This run uses the ASAP7 PDK with modified .lib files. The gates' delay, capacitance and power values were changed, so the results differ from those of the original ASAP7. The other PDK files (.lef, .gds, wire RC) are unchanged.

### src/rtl/switch_debounce_if.sv
`default_nettype none
// ============================================================================
//  switch_debounce_if
//  Switch-conditioner bus: raw pins in, debounced level and change pulses out.
//  Optional macro SWITCH_DEBOUNCE_EDGE_CAPTURE_EN adds edge_capture/edge_clear.
//  Revision: 1.0 - initial release
// ============================================================================
interface switch_debounce_if #(
    parameter int WIDTH = 17
);
    logic [WIDTH-1:0] sw_raw;
    logic [WIDTH-1:0] sw_stable;
    logic [WIDTH-1:0] sw_changed;
`ifdef SWITCH_DEBOUNCE_EDGE_CAPTURE_EN
    logic [WIDTH-1:0] edge_capture;
    logic [WIDTH-1:0] edge_clear;

    // System side: drives the pins and the capture clears, reads conditioned state
    modport master (
        output sw_raw,
        output edge_clear,
        input  sw_stable,
        input  sw_changed,
        input  edge_capture
    );

    // Debouncer side
    modport slave (
        input  sw_raw,
        input  edge_clear,
        output sw_stable,
        output sw_changed,
        output edge_capture
    );
`else
    // System side: drives the pins, reads conditioned state
    modport master (
        output sw_raw,
        input  sw_stable,
        input  sw_changed
    );

    // Debouncer side
    modport slave (
        input  sw_raw,
        output sw_stable,
        output sw_changed
    );
`endif
endinterface
`default_nettype wire

### src/rtl/switch_debounce.sv
`default_nettype none
// ============================================================================
//  switch_debounce
//  Two-flop synchroniser plus per-bit stability counter for slide switches.
//  A bit's debounced level follows the synchronised input only after it has
//  disagreed for DEBOUNCE_CYCLES consecutive samples; a one-cycle pulse marks
//  each accepted toggle.
//  Optional feature macro: SWITCH_DEBOUNCE_EDGE_CAPTURE_EN (sticky edge flags
//  with per-bit clear, set dominates clear).
//  Revision: 1.0 - initial release
// ============================================================================
module switch_debounce #(
    parameter int               WIDTH           = 17,
    parameter int               DEBOUNCE_CYCLES = 50000,
    parameter int               CNT_W           = 16,
    parameter logic [WIDTH-1:0] INIT            = '0
) (
    input  wire logic         clk,
    input  wire logic         reset_n,
    switch_debounce_if.slave  bus
);

    // Terminal count; DEBOUNCE_CYCLES is limited to 2..2^CNT_W so this fits.
    localparam logic [CNT_W-1:0] CNT_MAX = CNT_W'(DEBOUNCE_CYCLES - 1);

    logic [WIDTH-1:0] s0;
    logic [WIDTH-1:0] s1;
    logic [WIDTH-1:0] stable;
    logic [WIDTH-1:0] changed;
    logic [CNT_W-1:0] cnt [WIDTH];

    // Two-stage synchroniser for the asynchronous switch pins
    always_ff @(posedge clk or negedge reset_n) begin
        if (!reset_n) begin
            s0 <= '0;
            s1 <= '0;
        end else begin
            s0 <= bus.sw_raw;
            s1 <= s0;
        end
    end

    // Per-bit debounce: any agreeing sample restarts the count, so only an
    // unbroken run of disagreement reaches the terminal count and is accepted.
    always_ff @(posedge clk or negedge reset_n) begin
        if (!reset_n) begin
            stable  <= INIT;
            changed <= '0;
            for (int i = 0; i < WIDTH; i++) begin
                cnt[i] <= '0;
            end
        end else begin
            changed <= '0;
            for (int i = 0; i < WIDTH; i++) begin
                if (s1[i] == stable[i]) begin
                    cnt[i] <= '0;
                end else if (cnt[i] == CNT_MAX) begin
                    stable[i]  <= s1[i];
                    changed[i] <= 1'b1;
                    cnt[i]     <= '0;
                end else begin
                    cnt[i] <= cnt[i] + 1'b1;
                end
            end
        end
    end

    assign bus.sw_stable  = stable;
    assign bus.sw_changed = changed;

`ifdef SWITCH_DEBOUNCE_EDGE_CAPTURE_EN
    logic [WIDTH-1:0] capture;

    // Sticky change flags; a new change in the same cycle as a clear wins
    always_ff @(posedge clk or negedge reset_n) begin
        if (!reset_n) begin
            capture <= '0;
        end else begin
            capture <= (capture & ~bus.edge_clear) | changed;
        end
    end

    assign bus.edge_capture = capture;
`endif

endmodule
`default_nettype wire

### src/flat_wrapper.sv
// flat-port wrapper written by rule: the top's interface ports become plain ports
module switch_debounce_flat 
#(
    parameter int               WIDTH           = 17,
    parameter int               DEBOUNCE_CYCLES = 50000,
    parameter int               CNT_W           = 16,
    parameter logic [WIDTH-1:0] INIT            = '0
)
  (clk, reset_n, bus_sw_raw, bus_sw_stable, bus_sw_changed);
  switch_debounce_if #(.WIDTH(WIDTH)) bus_i ();
  input  wire logic clk;
  input  wire logic reset_n;
  input wire logic [$bits(bus_i.sw_raw)-1:0] bus_sw_raw;
  output wire logic [$bits(bus_i.sw_stable)-1:0] bus_sw_stable;
  output wire logic [$bits(bus_i.sw_changed)-1:0] bus_sw_changed;
  assign bus_i.sw_raw = bus_sw_raw;
  assign bus_sw_stable = bus_i.sw_stable;
  assign bus_sw_changed = bus_i.sw_changed;
  switch_debounce #(.WIDTH(WIDTH), .DEBOUNCE_CYCLES(DEBOUNCE_CYCLES), .CNT_W(CNT_W), .INIT(INIT)) u_core (.clk(clk), .reset_n(reset_n), .bus(bus_i));
endmodule
### config.mk
export PLATFORM = asap7
export DESIGN_NAME = switch_debounce_flat
export DESIGN_NICKNAME = d
export VERILOG_FILES = /design/src/rtl/switch_debounce_if.sv /design/src/rtl/switch_debounce.sv /design/src/flat_wrapper.sv
export SDC_FILE = /design/constraint.sdc
export NUM_CORES = 1
export LEC_CHECK = 0
export BC_NLDM_LIB_FILES = /design/modified/asap7sc7p5t_AO_RVT_FF_nldm_211120.lib /design/modified/asap7sc7p5t_INVBUF_RVT_FF_nldm_220122.lib /design/modified/asap7sc7p5t_OA_RVT_FF_nldm_211120.lib /design/modified/asap7sc7p5t_SIMPLE_RVT_FF_nldm_211120.lib /design/modified/asap7sc7p5t_SEQ_RVT_FF_nldm_220123.lib
export BUFFER_PORTS_ARGS = -buffer_cell BUFx4_ASAP7_75t_R
export CELL_PAD_IN_SITES_DETAIL_PLACEMENT = 1
export CELL_PAD_IN_SITES_GLOBAL_PLACEMENT = 1
export CORE_AREA = 1 1 24.9 25.1
export CORNER = BC
export CTS_BUF_LIST = BUFx16f_ASAP7_75t_R
export DETAILED_ROUTE_END_ITERATION = 8
export DIE_AREA = 0 0 25.9 26.1
export GPL_TIMING_DRIVEN = 0
export PLACE_DENSITY_LB_ADDON = 0.3
export SYNTH_ARGS = -nofsm -noshare
export SYNTH_HDL_FRONTEND = slang
export SYNTH_SLANG_ARGS = --single-unit
### constraint.sdc
# times in ps, capacitances in fF
create_clock -name clk -period 350 [get_ports clk]
set_input_delay 70 -clock clk [delete_from_list [all_inputs] [get_ports clk]]
set_output_delay 70 -clock clk [all_outputs]
set_load 2 [all_outputs]
### asap7_excerpts/config.mk
# Some lines of asap7/config.mk
# A value set with ?= is a default, which the design's own settings replace.
export DONT_USE_CELLS          = *x1p*_ASAP7* *xp*_ASAP7*
export DONT_USE_CELLS          += SDF* ICG*
export MIN_ROUTING_LAYER       ?= M2
export MIN_CLK_ROUTING_LAYER   ?= M4
export MAX_ROUTING_LAYER       ?= M7
### asap7_excerpts/tech.lef
# Some lines of asap7/lef/asap7_tech_1x_201209.lef
LAYER M1
  TYPE ROUTING ;
  DIRECTION VERTICAL ;
  PITCH 0.036 ;
  WIDTH 0.018 ;
END M1
LAYER M2
  TYPE ROUTING ;
  DIRECTION HORIZONTAL ;
  WIDTH 0.018 ;
  PITCH 0.045 0.036 ;
END M2
LAYER M3
  TYPE ROUTING ;
  DIRECTION VERTICAL ;
  PITCH 0.036 ;
  WIDTH 0.018 ;
END M3
LAYER M4
  TYPE ROUTING ;
  DIRECTION HORIZONTAL ;
  PITCH 0.048 ;
  WIDTH 0.024 ;
END M4
LAYER M5
  TYPE ROUTING ;
  DIRECTION VERTICAL ;
  PITCH 0.048 ;
  WIDTH 0.024 ;
END M5
LAYER M6
  TYPE ROUTING ;
  DIRECTION HORIZONTAL ;
  PITCH 0.064 ;
  WIDTH 0.032 ;
END M6
LAYER M7
  TYPE ROUTING ;
  DIRECTION VERTICAL ;
  PITCH 0.064 ;
  WIDTH 0.032 ;
  TYPE ROUTING ;
  DIRECTION VERTICAL ;
END M7
# Some lines of asap7/lef/asap7sc7p5t_28_R_1x_220121a.lef
SITE asap7sc7p5t
  CLASS CORE ;
  SIZE 0.054 BY 0.270 ;
END asap7sc7p5t
### asap7_excerpts/setRC.tcl
# Some lines of asap7/setRC.tcl
# kohm/um and fF/um, for estimates until the routed wires are extracted.
set_layer_rc -layer M2 -resistance 4.62311E-02 -capacitance 1.84542E-01
set_layer_rc -layer M3 -resistance 3.63251E-02 -capacitance 1.53955E-01
set_layer_rc -layer M4 -resistance 2.03083E-02 -capacitance 1.89434E-01
set_layer_rc -layer M5 -resistance 1.93005E-02 -capacitance 1.71593E-01
set_layer_rc -layer M6 -resistance 1.18619E-02 -capacitance 1.76146E-01
set_layer_rc -layer M7 -resistance 1.25311E-02 -capacitance 1.47030E-01
set_wire_rc -signal -resistance 3.23151E-02 -capacitance 1.73323E-01
set_wire_rc -clock -resistance 5.13971E-02 -capacitance 1.44549E-01
### asap7_excerpts/modified/cells.lib
/* Modified .lib (not the original ASAP7 values) */
/* Excerpt of the modified library that the flow read. It holds, for a selection of cell families,
   the type with the most instances after synthesis (run 1). It also covers part of the worst setup
   path after synthesis (run 1). Delay tables are given for some arcs of that path, cut to the rows
   and columns near its slews and loads. The other tables are samples, cut to their first index
   points. Units and nominal conditions, the same in each file, are given once. Other cells,
   attributes and tables are omitted. */
/* /design/modified/asap7sc7p5t_AO_RVT_FF_nldm_211120.lib (modified) */
library (asap7sc7p5t_AO_RVT_FF_nldm_211120) {
  delay_model : table_lookup;
  capacitive_load_unit (1,ff);
  leakage_power_unit : "1pW";
  time_unit : "1ps";
  voltage_unit : "1V";
  nom_voltage : 0.77;
  lu_table_template (delay_template_7x7_x1) {
    variable_1 : input_net_transition;
    variable_2 : total_output_net_capacitance;
  }
  cell (AOI21x1_ASAP7_75t_R) {
    area : 0.11664;
    leakage_power () {
      value : 68.6737;
    }
    pin (Y) {
      direction : output;
      function : "(!A1 * !B) + (!A2 * !B)";
      max_capacitance : 23.04;
      timing () {
        related_pin : "A1";
        timing_sense : negative_unate;
        timing_type : combinational;
        cell_rise (delay_template_7x7_x1) {
          index_1 ("5, 10");
          index_2 ("0.36, 0.72");
          values ( \
            "7.40049, 8.68542", \
            "8.56635, 9.9948" \
          );
        }
      }
    }
    pin (A1) {
      direction : input;
      capacitance : 1.7605;
    }
    pin (A2) {
      direction : input;
      capacitance : 1.54747;
    }
    pin (B) {
      direction : input;
      capacitance : 1.7631;
    }
  }
}
/* /design/modified/asap7sc7p5t_INVBUF_RVT_FF_nldm_220122.lib (modified) */
library (asap7sc7p5t_INVBUF_RVT_FF_nldm_211120) {
  lu_table_template (delay_template_7x7_x1) {
    variable_1 : input_net_transition;
    variable_2 : total_output_net_capacitance;
  }
  cell (BUFx2_ASAP7_75t_R) {
    area : 0.0729;
    leakage_power () {
      value : 69.5829;
    }
    pin (Y) {
      direction : output;
      function : "A";
      max_capacitance : 92.16;
      timing () {
        related_pin : "A";
        timing_sense : positive_unate;
        timing_type : combinational;
        cell_rise (delay_template_7x7_x1) {
          index_1 ("5, 10");
          index_2 ("1.44, 2.88, 5.76");
          values ( \
            "10.3947, 12.2681, 15.59", \
            "11.6438, 13.5123, 16.8363" \
          );
        }
      }
    }
    pin (A) {
      direction : input;
      capacitance : 0.727073;
    }
  }
  cell (INVx1_ASAP7_75t_R) {
    area : 0.04374;
    leakage_power () {
      value : 30.0069;
    }
    pin (Y) {
      direction : output;
      function : "!A";
      max_capacitance : 46.08;
      timing () {
        related_pin : "A";
        timing_sense : negative_unate;
        timing_type : combinational;
        cell_rise (delay_template_7x7_x1) {
          index_1 ("5, 10, 20");
          index_2 ("0.72, 1.44, 2.88");
          values ( \
            "4.53029, 6.25288, 9.62597", \
            "5.8195, 7.71972, 11.0776", \
            "7.64398, 10.168, 14.1454" \
          );
        }
      }
    }
    pin (A) {
      direction : input;
      capacitance : 0.738413;
    }
  }
}
/* /design/modified/asap7sc7p5t_OA_RVT_FF_nldm_211120.lib (modified) */
library (asap7sc7p5t_OA_RVT_FF_nldm_211120) {
  lu_table_template (delay_template_7x7_x1) {
    variable_1 : input_net_transition;
    variable_2 : total_output_net_capacitance;
  }
  power_lut_template (power_template_7x7_x1) {
    variable_1 : input_transition_time;
    variable_2 : total_output_net_capacitance;
  }
  cell (OAI21x1_ASAP7_75t_R) {
    area : 0.11664;
    leakage_power () {
      value : 130.036;
    }
    pin (Y) {
      direction : output;
      function : "(!A1 * !A2) + (!B)";
      max_capacitance : 46.08;
      timing () {
        related_pin : "A1";
        timing_sense : negative_unate;
        timing_type : combinational;
        cell_rise (delay_template_7x7_x1) {
          index_1 ("5, 10");
          index_2 ("0.72, 1.44");
          values ( \
            "6.02304, 7.53663", \
            "7.21232, 8.70217" \
          );
        }
      }
      internal_power () {
        related_pin : "B";
        when : "(!A1 * A2)";
        rise_power (power_template_7x7_x1) {
          index_1 ("5, 10, 20");
          index_2 ("0.72, 1.44");
          values ( \
            "0.363148, 0.37017", \
            "0.354735, 0.358973", \
            "0.354836, 0.358052" \
          );
        }
      }
    }
    pin (A1) {
      direction : input;
      capacitance : 1.52423;
    }
    pin (A2) {
      direction : input;
      capacitance : 1.32707;
    }
    pin (B) {
      direction : input;
      capacitance : 1.69603;
    }
  }
}
/* /design/modified/asap7sc7p5t_SIMPLE_RVT_FF_nldm_211120.lib (modified) */
library (asap7sc7p5t_SIMPLE_RVT_FF_nldm_250407) {
  lu_table_template (delay_template_7x7) {
    variable_1 : input_net_transition;
    variable_2 : total_output_net_capacitance;
  }
  power_lut_template (power_template_7x7) {
    variable_1 : input_transition_time;
    variable_2 : total_output_net_capacitance;
  }
  cell (AND2x2_ASAP7_75t_R) {
    area : 0.08748;
    pin (Y) {
      direction : output;
      function : "(A * B)";
      max_capacitance : 92.16;
      timing () {
        related_pin : "B";
        timing_sense : positive_unate;
        timing_type : combinational;
        cell_rise (delay_template_7x7) {
          index_1 ("10, 20");
          index_2 ("1.44, 2.88, 5.76");
          values ( \
            "12.3257, 14.2511, 17.5863", \
            "14.379, 16.3034, 19.6544" \
          );
        }
      }
    }
    pin (A) {
      direction : input;
      capacitance : 0.791738;
    }
    pin (B) {
      direction : input;
      capacitance : 0.807815;
    }
  }
  cell (AND3x1_ASAP7_75t_R) {
    area : 0.08748;
    cell_leakage_power : 72.2202;
    leakage_power () {
      value : 72.2202;
    }
    pin (Y) {
      direction : output;
      function : "(A * B * C)";
      max_capacitance : 46.08;
      internal_power () {
        related_pin : "C";
        rise_power (power_template_7x7) {
          index_1 ("5, 10");
          index_2 ("0.72, 1.44");
          values ( \
            "0.365746, 0.375679", \
            "0.354961, 0.364787" \
          );
        }
      }
    }
    pin (A) {
      direction : input;
      capacitance : 0.914651;
    }
    pin (B) {
      direction : input;
      capacitance : 0.857426;
    }
    pin (C) {
      direction : input;
      capacitance : 0.903584;
    }
  }
  cell (NAND2x1_ASAP7_75t_R) {
    area : 0.08748;
    cell_leakage_power : 103.692;
    leakage_power () {
      value : 103.692;
    }
    pin (Y) {
      direction : output;
      function : "(!A) + (!B)";
      max_capacitance : 46.08;
      timing () {
        related_pin : "A";
        timing_sense : negative_unate;
        timing_type : combinational;
        cell_rise (delay_template_7x7) {
          index_1 ("5, 10");
          index_2 ("0.72, 1.44");
          values ( \
            "6.5917, 8.29362", \
            "7.98488, 9.69697" \
          );
        }
      }
    }
    pin (A) {
      direction : input;
      capacitance : 1.45662;
    }
    pin (B) {
      direction : input;
      capacitance : 1.45874;
    }
  }
  cell (NOR2x1_ASAP7_75t_R) {
    area : 0.08748;
    cell_leakage_power : 35.3221;
    leakage_power () {
      value : 35.3221;
    }
    pin (Y) {
      direction : output;
      function : "(!A * !B)";
      max_capacitance : 46.08;
      timing () {
        related_pin : "A";
        timing_sense : negative_unate;
        timing_type : combinational;
        cell_rise (delay_template_7x7) {
          index_1 ("5, 10, 20");
          index_2 ("0.72, 1.44");
          values ( \
            "7.68816, 9.82867", \
            "9.06912, 11.278", \
            "10.8482, 13.4818" \
          );
        }
      }
    }
    pin (A) {
      direction : input;
      capacitance : 1.1657;
    }
    pin (B) {
      direction : input;
      capacitance : 1.18148;
    }
  }
  cell (OR4x1_ASAP7_75t_R) {
    area : 0.10206;
    cell_leakage_power : 79.2165;
    leakage_power () {
      value : 79.2165;
    }
    pin (Y) {
      direction : output;
      function : "(A) + (B) + (C) + (D)";
      max_capacitance : 46.08;
    }
    pin (A) {
      direction : input;
      capacitance : 0.663499;
    }
    pin (B) {
      direction : input;
      capacitance : 0.619781;
    }
    pin (C) {
      direction : input;
      capacitance : 0.618457;
    }
    pin (D) {
      direction : input;
      capacitance : 0.636747;
    }
  }
  cell (OR5x1_ASAP7_75t_R) {
    area : 0.11664;
    pin (Y) {
      direction : output;
      function : "(A) + (B) + (C) + (D) + (E)";
      max_capacitance : 46.08;
      timing () {
        related_pin : "E";
        timing_sense : positive_unate;
        timing_type : combinational;
        cell_fall (delay_template_7x7) {
          index_1 ("20, 40, 80");
          index_2 ("1.44, 2.88, 5.76");
          values ( \
            "48.7978, 55.6028, 66.7987", \
            "51.9559, 58.7679, 70.0055", \
            "56.0607, 63.0771, 74.4748" \
          );
        }
      }
    }
    pin (A) {
      direction : input;
      capacitance : 0.573013;
    }
    pin (B) {
      direction : input;
      capacitance : 0.527703;
    }
    pin (C) {
      direction : input;
      capacitance : 0.525679;
    }
    pin (D) {
      direction : input;
      capacitance : 0.526089;
    }
    pin (E) {
      direction : input;
      capacitance : 0.567265;
    }
  }
  cell (TIEHIx1_ASAP7_75t_R) {
    area : 0.04374;
    cell_leakage_power : 1.08106;
    leakage_power () {
      value : 1.08106;
    }
    pin (H) {
      direction : output;
      function : "1";
    }
  }
  cell (XOR2x2_ASAP7_75t_R) {
    area : 0.16038;
    cell_leakage_power : 214.499;
    leakage_power () {
      value : 214.499;
    }
    pin (Y) {
      direction : output;
      function : "(A * !B) + (!A * B)";
      max_capacitance : 92.16;
      timing () {
        related_pin : "B";
        timing_sense : non_unate;
        timing_type : combinational;
        cell_rise (delay_template_7x7) {
          index_1 ("10, 20, 40");
          index_2 ("1.44, 2.88");
          values ( \
            "34.2793, 37.824", \
            "38.2756, 41.8172", \
            "44.2545, 47.7803" \
          );
        }
      }
    }
    pin (A) {
      direction : input;
      capacitance : 1.07549;
    }
    pin (B) {
      direction : input;
      capacitance : 1.16828;
    }
  }
}
/* /design/modified/asap7sc7p5t_SEQ_RVT_FF_nldm_220123.lib (modified) */
library (asap7sc7p5t_SEQ_RVT_FF_nldm_220123) {
  lu_table_template (delay_template_7x7) {
    variable_1 : input_net_transition;
    variable_2 : total_output_net_capacitance;
  }
  power_lut_template (passive_power_template_7x1) {
    variable_1 : input_transition_time;
  }
  cell (DFFASRHQNx1_ASAP7_75t_R) {
    area : 0.37908;
    leakage_power () {
      value : 207.831;
    }
    pin (QN) {
      direction : output;
      function : "IQN";
      max_capacitance : 46.08;
      timing () {
        related_pin : "CLK";
        timing_sense : non_unate;
        timing_type : rising_edge;
        cell_fall (delay_template_7x7) {
          index_1 ("5, 10");
          index_2 ("1.44, 2.88, 5.76");
          values ( \
            "33.5658, 38.808, 46.8036", \
            "34.8417, 40.0844, 48.0777" \
          );
        }
      }
    }
    pin (CLK) {
      direction : input;
      capacitance : 0.709444;
      internal_power () {
        when : "(!D * !RESETN * !SETN * !QN)";
        rise_power (passive_power_template_7x1) {
          index_1 ("5, 10");
          values ( \
            "0.48837, 0.481304" \
          );
        }
      }
    }
    pin (D) {
      direction : input;
      capacitance : 0.879035;
    }
    pin (RESETN) {
      direction : input;
      capacitance : 1.1321;
    }
    pin (SETN) {
      direction : input;
      capacitance : 1.64189;
    }
    ff (IQN,IQNN) {
      clear : "!SETN";
      clocked_on : "CLK";
      next_state : "!D";
      preset : "!RESETN";
    }
  }
}
Results with the modified .lib:
== Cells and area after synthesis (run 1), for the excerpt's cell types ==
{| class="wikitable"
|+ Instances and area
! library cell !! count !! area of all instances (um2)
|-
| DFFASRHQNx1 || 340 || 128.887
|-
| AND3x1 || 163 || 14.259
|-
| NAND2x1 || 122 || 10.673
|-
| INVx1 || 111 || 4.855
|-
| OAI21x1 || 103 || 12.014
|-
| OR4x1 || 97 || 9.900
|-
| AND2x2 || 84 || 7.348
|-
| XOR2x2 || 53 || 8.500
|-
| OR5x1 || 52 || 6.065
|-
| BUFx2 || 44 || 3.208
|-
| AOI21x1 || 22 || 2.566
|-
| NOR2x1 || 14 || 1.225
|-
| TIEHIx1 || 1 || 0.044
|-
| types not in the excerpt (18) || 267 || 28.052
|-
| total || 1473 || 237.596
|}

== Cell delays on the worst setup path before layout (run 1) ==
Ideal clock, no wire load.

* Path kind: reg-to-reg
* Launch clock arrival: 0.0 ps

{| class="wikitable"
|+ Arc by arc
! library cell !! timing arc !! transitions !! input transition (ps) !! load (fF) !! cell delay (ps)
|-
| DFFASRHQNx1 || CLK->QN || rise->fall || 0.0 || 5.12 || 43.7
|-
| OR5x2 || E->Y || fall->fall || 31.1 || 4.72 || 65.5
|-
| OR5x1 || E->Y || fall->fall || 30.2 || 3.33 || 59.0
|-
| XOR2x2 || B->Y || fall->rise || 32.8 || 0.81 || 40.6
|-
| AND2x2 || B->Y || rise->rise || 10.1 || 0.88 || 11.6
|}

* Data arrival time: 220.4 ps
* Data required time: 337.9 ps
* Slack: 117.5 ps

Results with the modified .lib:
==> flow_summary_export.csv, run 1 <==
group,metric,value,unit
drt,wl_m4,173,um
clocking,cts_sinks,340,
hold_path,hold_path_startpoint,"bus_sw_raw[10]",
synthesis,ys_seq_area_share,54.2,%
status,outcome,"complete, no violations",
synthesis,synth.avg_cell_area,0.161,um^2
drt,viasPerCell,7.10,
setup_path,worstRegToRegCells,4,
sta,fin_skew,7.07,ps
clocking,insertion_delay,52,ps
place,portBuffers,52,
synthesis,netlist-cell-type-count,31,
setup_path,slowest_delay,68,ps
setup_path,critical_path.max_fanout,6,
pwr,vdd_drop_max,3920,uV
global_routing,grt_pass1_vias,14500,
setup_path,cp.required,388,ps
synthesis,synth_flop_cell,"DFFASRHQNx1",
setup_path,cp-end-kind,"flip-flop",
floorplan,die_area,676,um^2
floorplan,die_w,25.9,um
sta,tightest_slew,273,ps
sta,max_freq,4.05,GHz
global_routing,overflow,0,
clocking,cts_tree,"built",
setup_path,worstPathArrival,285,ps
final_layout,final_layout_size_suffix_gt1_share,21.6,%
synthesis,synthArstFlopShare,100,%
floorplan,chipHeight,26.1,um
place,gp_congestion,0.544,
final_layout,areaGrowthSynthToFinish,14.5,%
setup_path,crit_family,"simple AND/OR/NAND/NOR gates",
sta,worst_slack,103,ps
drt,drtIter0Drc,360,
synthesis,synthTopCellsByCount,"DFFASRHQNx1 (340), AND3x1 (163), NAND2x1 (122), INVx1 (111), OAI21x1 (103)",
global_routing,grt_use_total,7.09,%
setup_path,rr_endpoint,"u_core.cnt[233]",
drt,dr.pass1.iters,4,
floorplan,rows,88,
place,dp_slack,109,ps
drt,vias,14700,
synthesis,ys_ff_latch,340,
sta,holdWs,19.2,ps
setup_path,r2r_setup_slack,103,ps
drt,wirelength_m2,1.60,mm
drt,wl_m3,2.09,mm
final_layout,fin_nets,1908,
sta,final_max_slew_viol_count,0,
floorplan,io_pins,53,
global_routing,grt_max_degree,95,
synthesis,yosysMostFrequentCell,"DFFASRHQNx1",
flow_run,cap_violations,0,
sta,fin_crit,247,ps
setup_path,startpoint,"u_core.cnt[224]",
hold_path,hold_path.class,"input port to flip-flop",
setup_path,r2r_start,"u_core.cnt[224]",
final_layout,num_antenna_cells,0,
sta,slew_headroom,14.7,%
sta,fin_crit_sh,70.6,%
pwr,power.density,9690,nW/um^2
synthesis,synthCells,1473,
clocking,cts_made_buffers,19,
clocking,cts_hold_buf,0,
drt,route.detailed.drc,0,
setup_path,start_kind,"flip-flop",
setup_path,worstSetupPathType,"flip-flop to flip-flop",
setup_path,critPathBufInv,0,
drt,ant_nets,0,
sta,hold_viol,0,
floorplan,coreArea,567,um^2
pwr,p_leak,136,nW
setup_path,critical-path-slowest-cell,"OR5x2",
clocking,cts_resized,0,
setup_path,path_cells,"OR5x2 > OR5x1 > XOR2x2 > AND2x2",
synthesis,synth_area_leaders,"DFFASRHQNx1 (54%), AND3x1 (6.0%), OAI21x1 (5.1%)",
synthesis,synth_top_area_cell,"DFFASRHQNx1",
global_routing,grt_pass1_wl,6.71,mm
place,dp_hpwl,2.79,mm
clocking,cts_root_buf,"BUFx16f",
hold_path,min_path_cells,1,
sta,rsz0062_at_grt,"false",
drt,wl,3.95,mm
clocking,ctsHtreeMaxLevel,1,
clocking,cts_setup_buffers,0,
synthesis,yosysWarnings,1,
clocking,clock_path_buffers,3,
synthesis,synth.cell_area,238,um^2
floorplan,start_util,41.9,%
synthesis,synth_top_area_share,54.2,%
drt,wl_per_cell,1.90,um
clocking,cts.clk_slew.worst_paths,18,ps
sta,setup_viol,0,
hold_path,holdPathEnd,"u_core.s0[10]",
## cells by family after synthesis
family | count (synthesis) | synth area share (%)
flip-flops | 340 | 54.2
AND/OR/NAND/NOR | 706 | 27.9
AO/OA/AOI/OAI | 198 | 9.65
XOR/XNOR | 69 | 4.67
buffers and inverters | 159 | 3.54
other | 1 | 0.0184
## placed cells by master (no fill, tap or decap), types with 5 or more instances in the layout
master       Yosys  routed
OR3x1           95      95
BUFx2           44      44
DFFASRHQNx1    340     340
OAI21x1        103     103
INVx3            0       5
AND3x1         163     163
XOR2x2          53      53
TIEHIx1          1     340
OR2x2           49      49
AND2x2          84      84
INVx1          111     115
OR5x1           52      52
OR4x1           97      97
OA211x2         32      32
NOR2x1          14      14
NAND2x1        122     122
BUFx4            0      51
OA21x2          33      33
AOI21x1         22      22
XNOR2x2         14      14
NOR3x1          11      11
BUFx16f          0      19
## metrics by stage
step	util, %	std cells	total power, mW	area (um^2)	TNS [ps]
finish	48.0	2076	2.63	272	0
CTS	48.0	2076	2.66	272	0
global placement	46.4	2040	1.54	263	-0.850
global route	48.0	2076	2.71	272	0
detailed placement	46.7	2044	1.55	265	0
floorplan	-	1812	1.49	252	0
## flip-flops by register name, indices dropped and copies added, names as in the netlist
name	flops
u_core.s1	17
u_core.cnt	272
u_core.bus.sw_changed	17
u_core.s0	17
u_core.bus.sw_stable	17
## worst register-to-register path: stages, from the launching register on
cell	delay, ps
DFFASRHQNx1	49
OR5x2	69
OR5x1	62
XOR2x2	42
AND2x2	12
## layout make-up
class | instances | area, um^2
fill | 3493 | 295
sequential | 340 | 129
multi-input combinational | 973 | 100
tie | 340 | 14.9
timing repair buffer | 56 | 7.13
clock buffer | 19 | 6.09
tap | 176 | 5.13
inverter | 111 | 4.86
buffer | 48 | 3.56
clock inverter | 13 | 1.18
## power by group
group          leakage, nW  switching (mW)  internal (mW)
logic                 92.2           0.135         0.0550
clock network         5.61           0.669          0.446
registers             38.0          0.0370           1.29
total                  136           0.841           1.79
## per-layer routing
metal	GRT usage, %	up-vias	share of wire [%]
M4	1.27	58	4.4
M3	15.6	352	53
M2	16.4	8684	41
M5	1.08	0	2.0
M6	0	0	0
M1	-	5642	-
M7	0	-	0
## how the worst max path moves through the flow
stage | end | slack [ps] | cells past startpoint
after floorplan | u_core.cnt[185] | 118 | 4
after detailed placement | u_core.cnt[233] | 109 | 4
after global placement | u_core.s0[1] | -0.3 | 1
after global routing | u_core.cnt[233] | 101 | 4
final | u_core.cnt[233] | 103 | 4
after CTS | u_core.cnt[233] | 106 | 4
(Power assumes the default switching activity.)
==> inputs of run 2 (changes only) <==
Clock period 350 ps to 260 ps, I/O delays scaled along.
Results with the modified .lib:
==> run 2 against run 1 <==
Compared with the run above: design area is 0.46% higher; sequential power is 35% higher; die area stayed put; sequential cell count stayed put; combinational power is 37% higher; sequential share of layout area is 0.21 points lower; non-clock buffer count is 17 higher; utilization is 0.22 points higher; critical path type unchanged.
==> flow_summary_export.csv, run 2 (synthesis gave the netlist of run 1 again) <==
group,metric,value,unit
status,outcome,"complete, no violations",
final_layout,num_antenna_cells,0,
sta,tightest_slew,270,ps
clocking,insertion_delay,52,ps
sta,slew_headroom,15.8,%
final_layout,regArea,129,um^2
final_layout,multi_input_area,100,um^2
final_layout,final_layout_size_suffix_gt1_share,22.3,%
sta,final_max_slew_viol_count,0,
hold_path,hold_path.class,"input port to flip-flop",
pwr,power.density,13000,nW/um^2
place,portBuffers,52,
clocking,cts_root_buf,"BUFx16f",
final_layout,areaGrowthSynthToFinish,15.0,%
global_routing,grt_max_degree,95,
hold_path,holdPathEnd,"u_core.s0[4]",
floorplan,io_pins,53,
clocking,cts_sinks,340,
setup_path,worstSetupPathType,"flip-flop to flip-flop",
drt,dr.pass1.iters,4,
setup_path,start_kind,"flip-flop",
drt,ant_nets,0,
floorplan,coreArea,567,um^2
place,placed_cells_incl_taps,2044,
final_layout,regMostFlops,"u_core.cnt",
drt,viasPerCell,7.08,
floorplan,chipHeight,26.1,um
final_layout,final_cell_mix,"DFFASRHQNx1 (340), TIEHIx1 (340), AND3x1 (163)",
pwr,vdd_drop_max,5270,uV
setup_path,r2r_setup_slack,12,ps
global_routing,grt_pass1_wl,6.73,mm
sta,fin_skew,7.11,ps
place,gp_congestion,0.544,
drt,wl,3.96,mm
setup_path,critical_path.max_fanout,6,
sta,fin_crit,248,ps
floorplan,die_w,25.9,um
sta,setup_viol,0,
drt,wl_per_cell,1.89,um
global_routing,grt_pass1_vias,14500,
sta,max_freq,4.04,GHz
setup_path,cp-end-kind,"flip-flop",
clocking,clock_path_buffers,3,
setup_path,rr_endpoint,"u_core.cnt[233]",
hold_path,hold_path_startpoint,"bus_sw_raw[4]",
drt,wirelength_m2,1.61,mm
pwr,p_leak,136,nW
final_layout,fin_nets,1925,
setup_path,r2r_start,"u_core.cnt[224]",
setup_path,worstRegToRegCells,4,
sta,holdWs,6.81,ps
sta,worst_slack,12.5,ps
global_routing,overflow,0,
global_routing,grt_use_total,7.11,%
sta,rsz0062_at_grt,"false",
setup_path,cp.required,298,ps
sta,fin_tns_setup,0,ps
place,dp_slack,18.6,ps
floorplan,rows,88,
flow_run,cap_violations,0,
clocking,cts.clk_slew.worst_paths,17,ps
final_layout,nFillCells,3508,
final_layout,largest_register_ff_count,272,
drt,wl_m4,170,um
drt,route.detailed.drc,0,
drt,vias,14800,
final_layout,stdcell_count,2093,
place,dp_hpwl,2.79,mm
clocking,cts_made_buffers,19,
drt,drtIter0Drc,387,
floorplan,die_area,676,um^2
hold_path,min_path_cells,1,
clocking,ctsHtreeMaxLevel,1,
sta,fin_crit_sh,95.2,%
clocking,cts_tree,"built",
clocking,cts_resized,0,
setup_path,worstPathArrival,286,ps
floorplan,start_util,41.9,%
sta,hold_viol,0,
drt,wl_m3,2.10,mm
run 2: layout make-up:
| type | instances | area share [%] |
|---|---|---|
| inverters | 111 | 1.78 |
| repair buffers | 73 | 3.06 |
| plain buffers | 48 | 1.30 |
| flip-flops and latches | 340 | 47.2 |
| tie cells | 340 | 5.44 |
| clock inverters | 13 | 0.432 |
| multi-input cells | 973 | 36.7 |
| well taps | 176 | 1.88 |
| clock buffers | 19 | 2.23 |
run 2: metal layers:
layer / global-route usage (%) / vias up / share of wire, %
M6: 0 / 0 / 0
M7: 0 / - / 0
M5: 1.09 / 0 / 2.0
M4: 1.24 / 58 / 4.3
M2: 16.5 / 8727 / 41
M3: 15.7 / 363 / 53
M1: - / 5677 / -
run 2: how the worst max path moves through the flow:
stage	start	end	slack [ps]	depth (start not counted)
3_3_place_gp	reset_n	u_core.s0[1]	-72	1
4_1_cts	u_core.cnt[224]	u_core.cnt[233]	16	4
6_report	u_core.cnt[224]	u_core.cnt[233]	12	4
3_5_place_dp	u_core.cnt[224]	u_core.cnt[233]	19	4
5_1_grt	u_core.cnt[224]	u_core.cnt[233]	11	4
2_1_floorplan	u_core.cnt[176]	u_core.cnt[185]	28	4
run 2: per-stage QoR:
step                util (%)  instance area [um^2]  power (mW)
floorplan                  -                   252        2.00
global placement        46.4                   263        2.08
finish                  48.2                   273        3.55
CTS                     48.2                   273        3.59
global route            48.2                   273        3.66
detailed placement      46.7                   265        2.09
run 2: critical path: stages (launching register included):
cell and delay [ps]:
DFFASRHQNx1 49, OR5x2 68, OR5x1 61, XOR2x2 42
AND2x2 12
run 2: where the power goes:
part | total, mW | switching [mW] | internal [mW]
clock | 1.50 | 0.901 | 0.601
sequential | 1.79 | 0.0497 | 1.74
combinational | 0.261 | 0.183 | 0.0776
run 2: repair_timing:
item / in CTS / in global routing
hold buffers: 17 / 0
endpoints found under the hold margin: 28 / 0
setup buffers: 0 / 0
setup endpoints to repair: 0 / 0
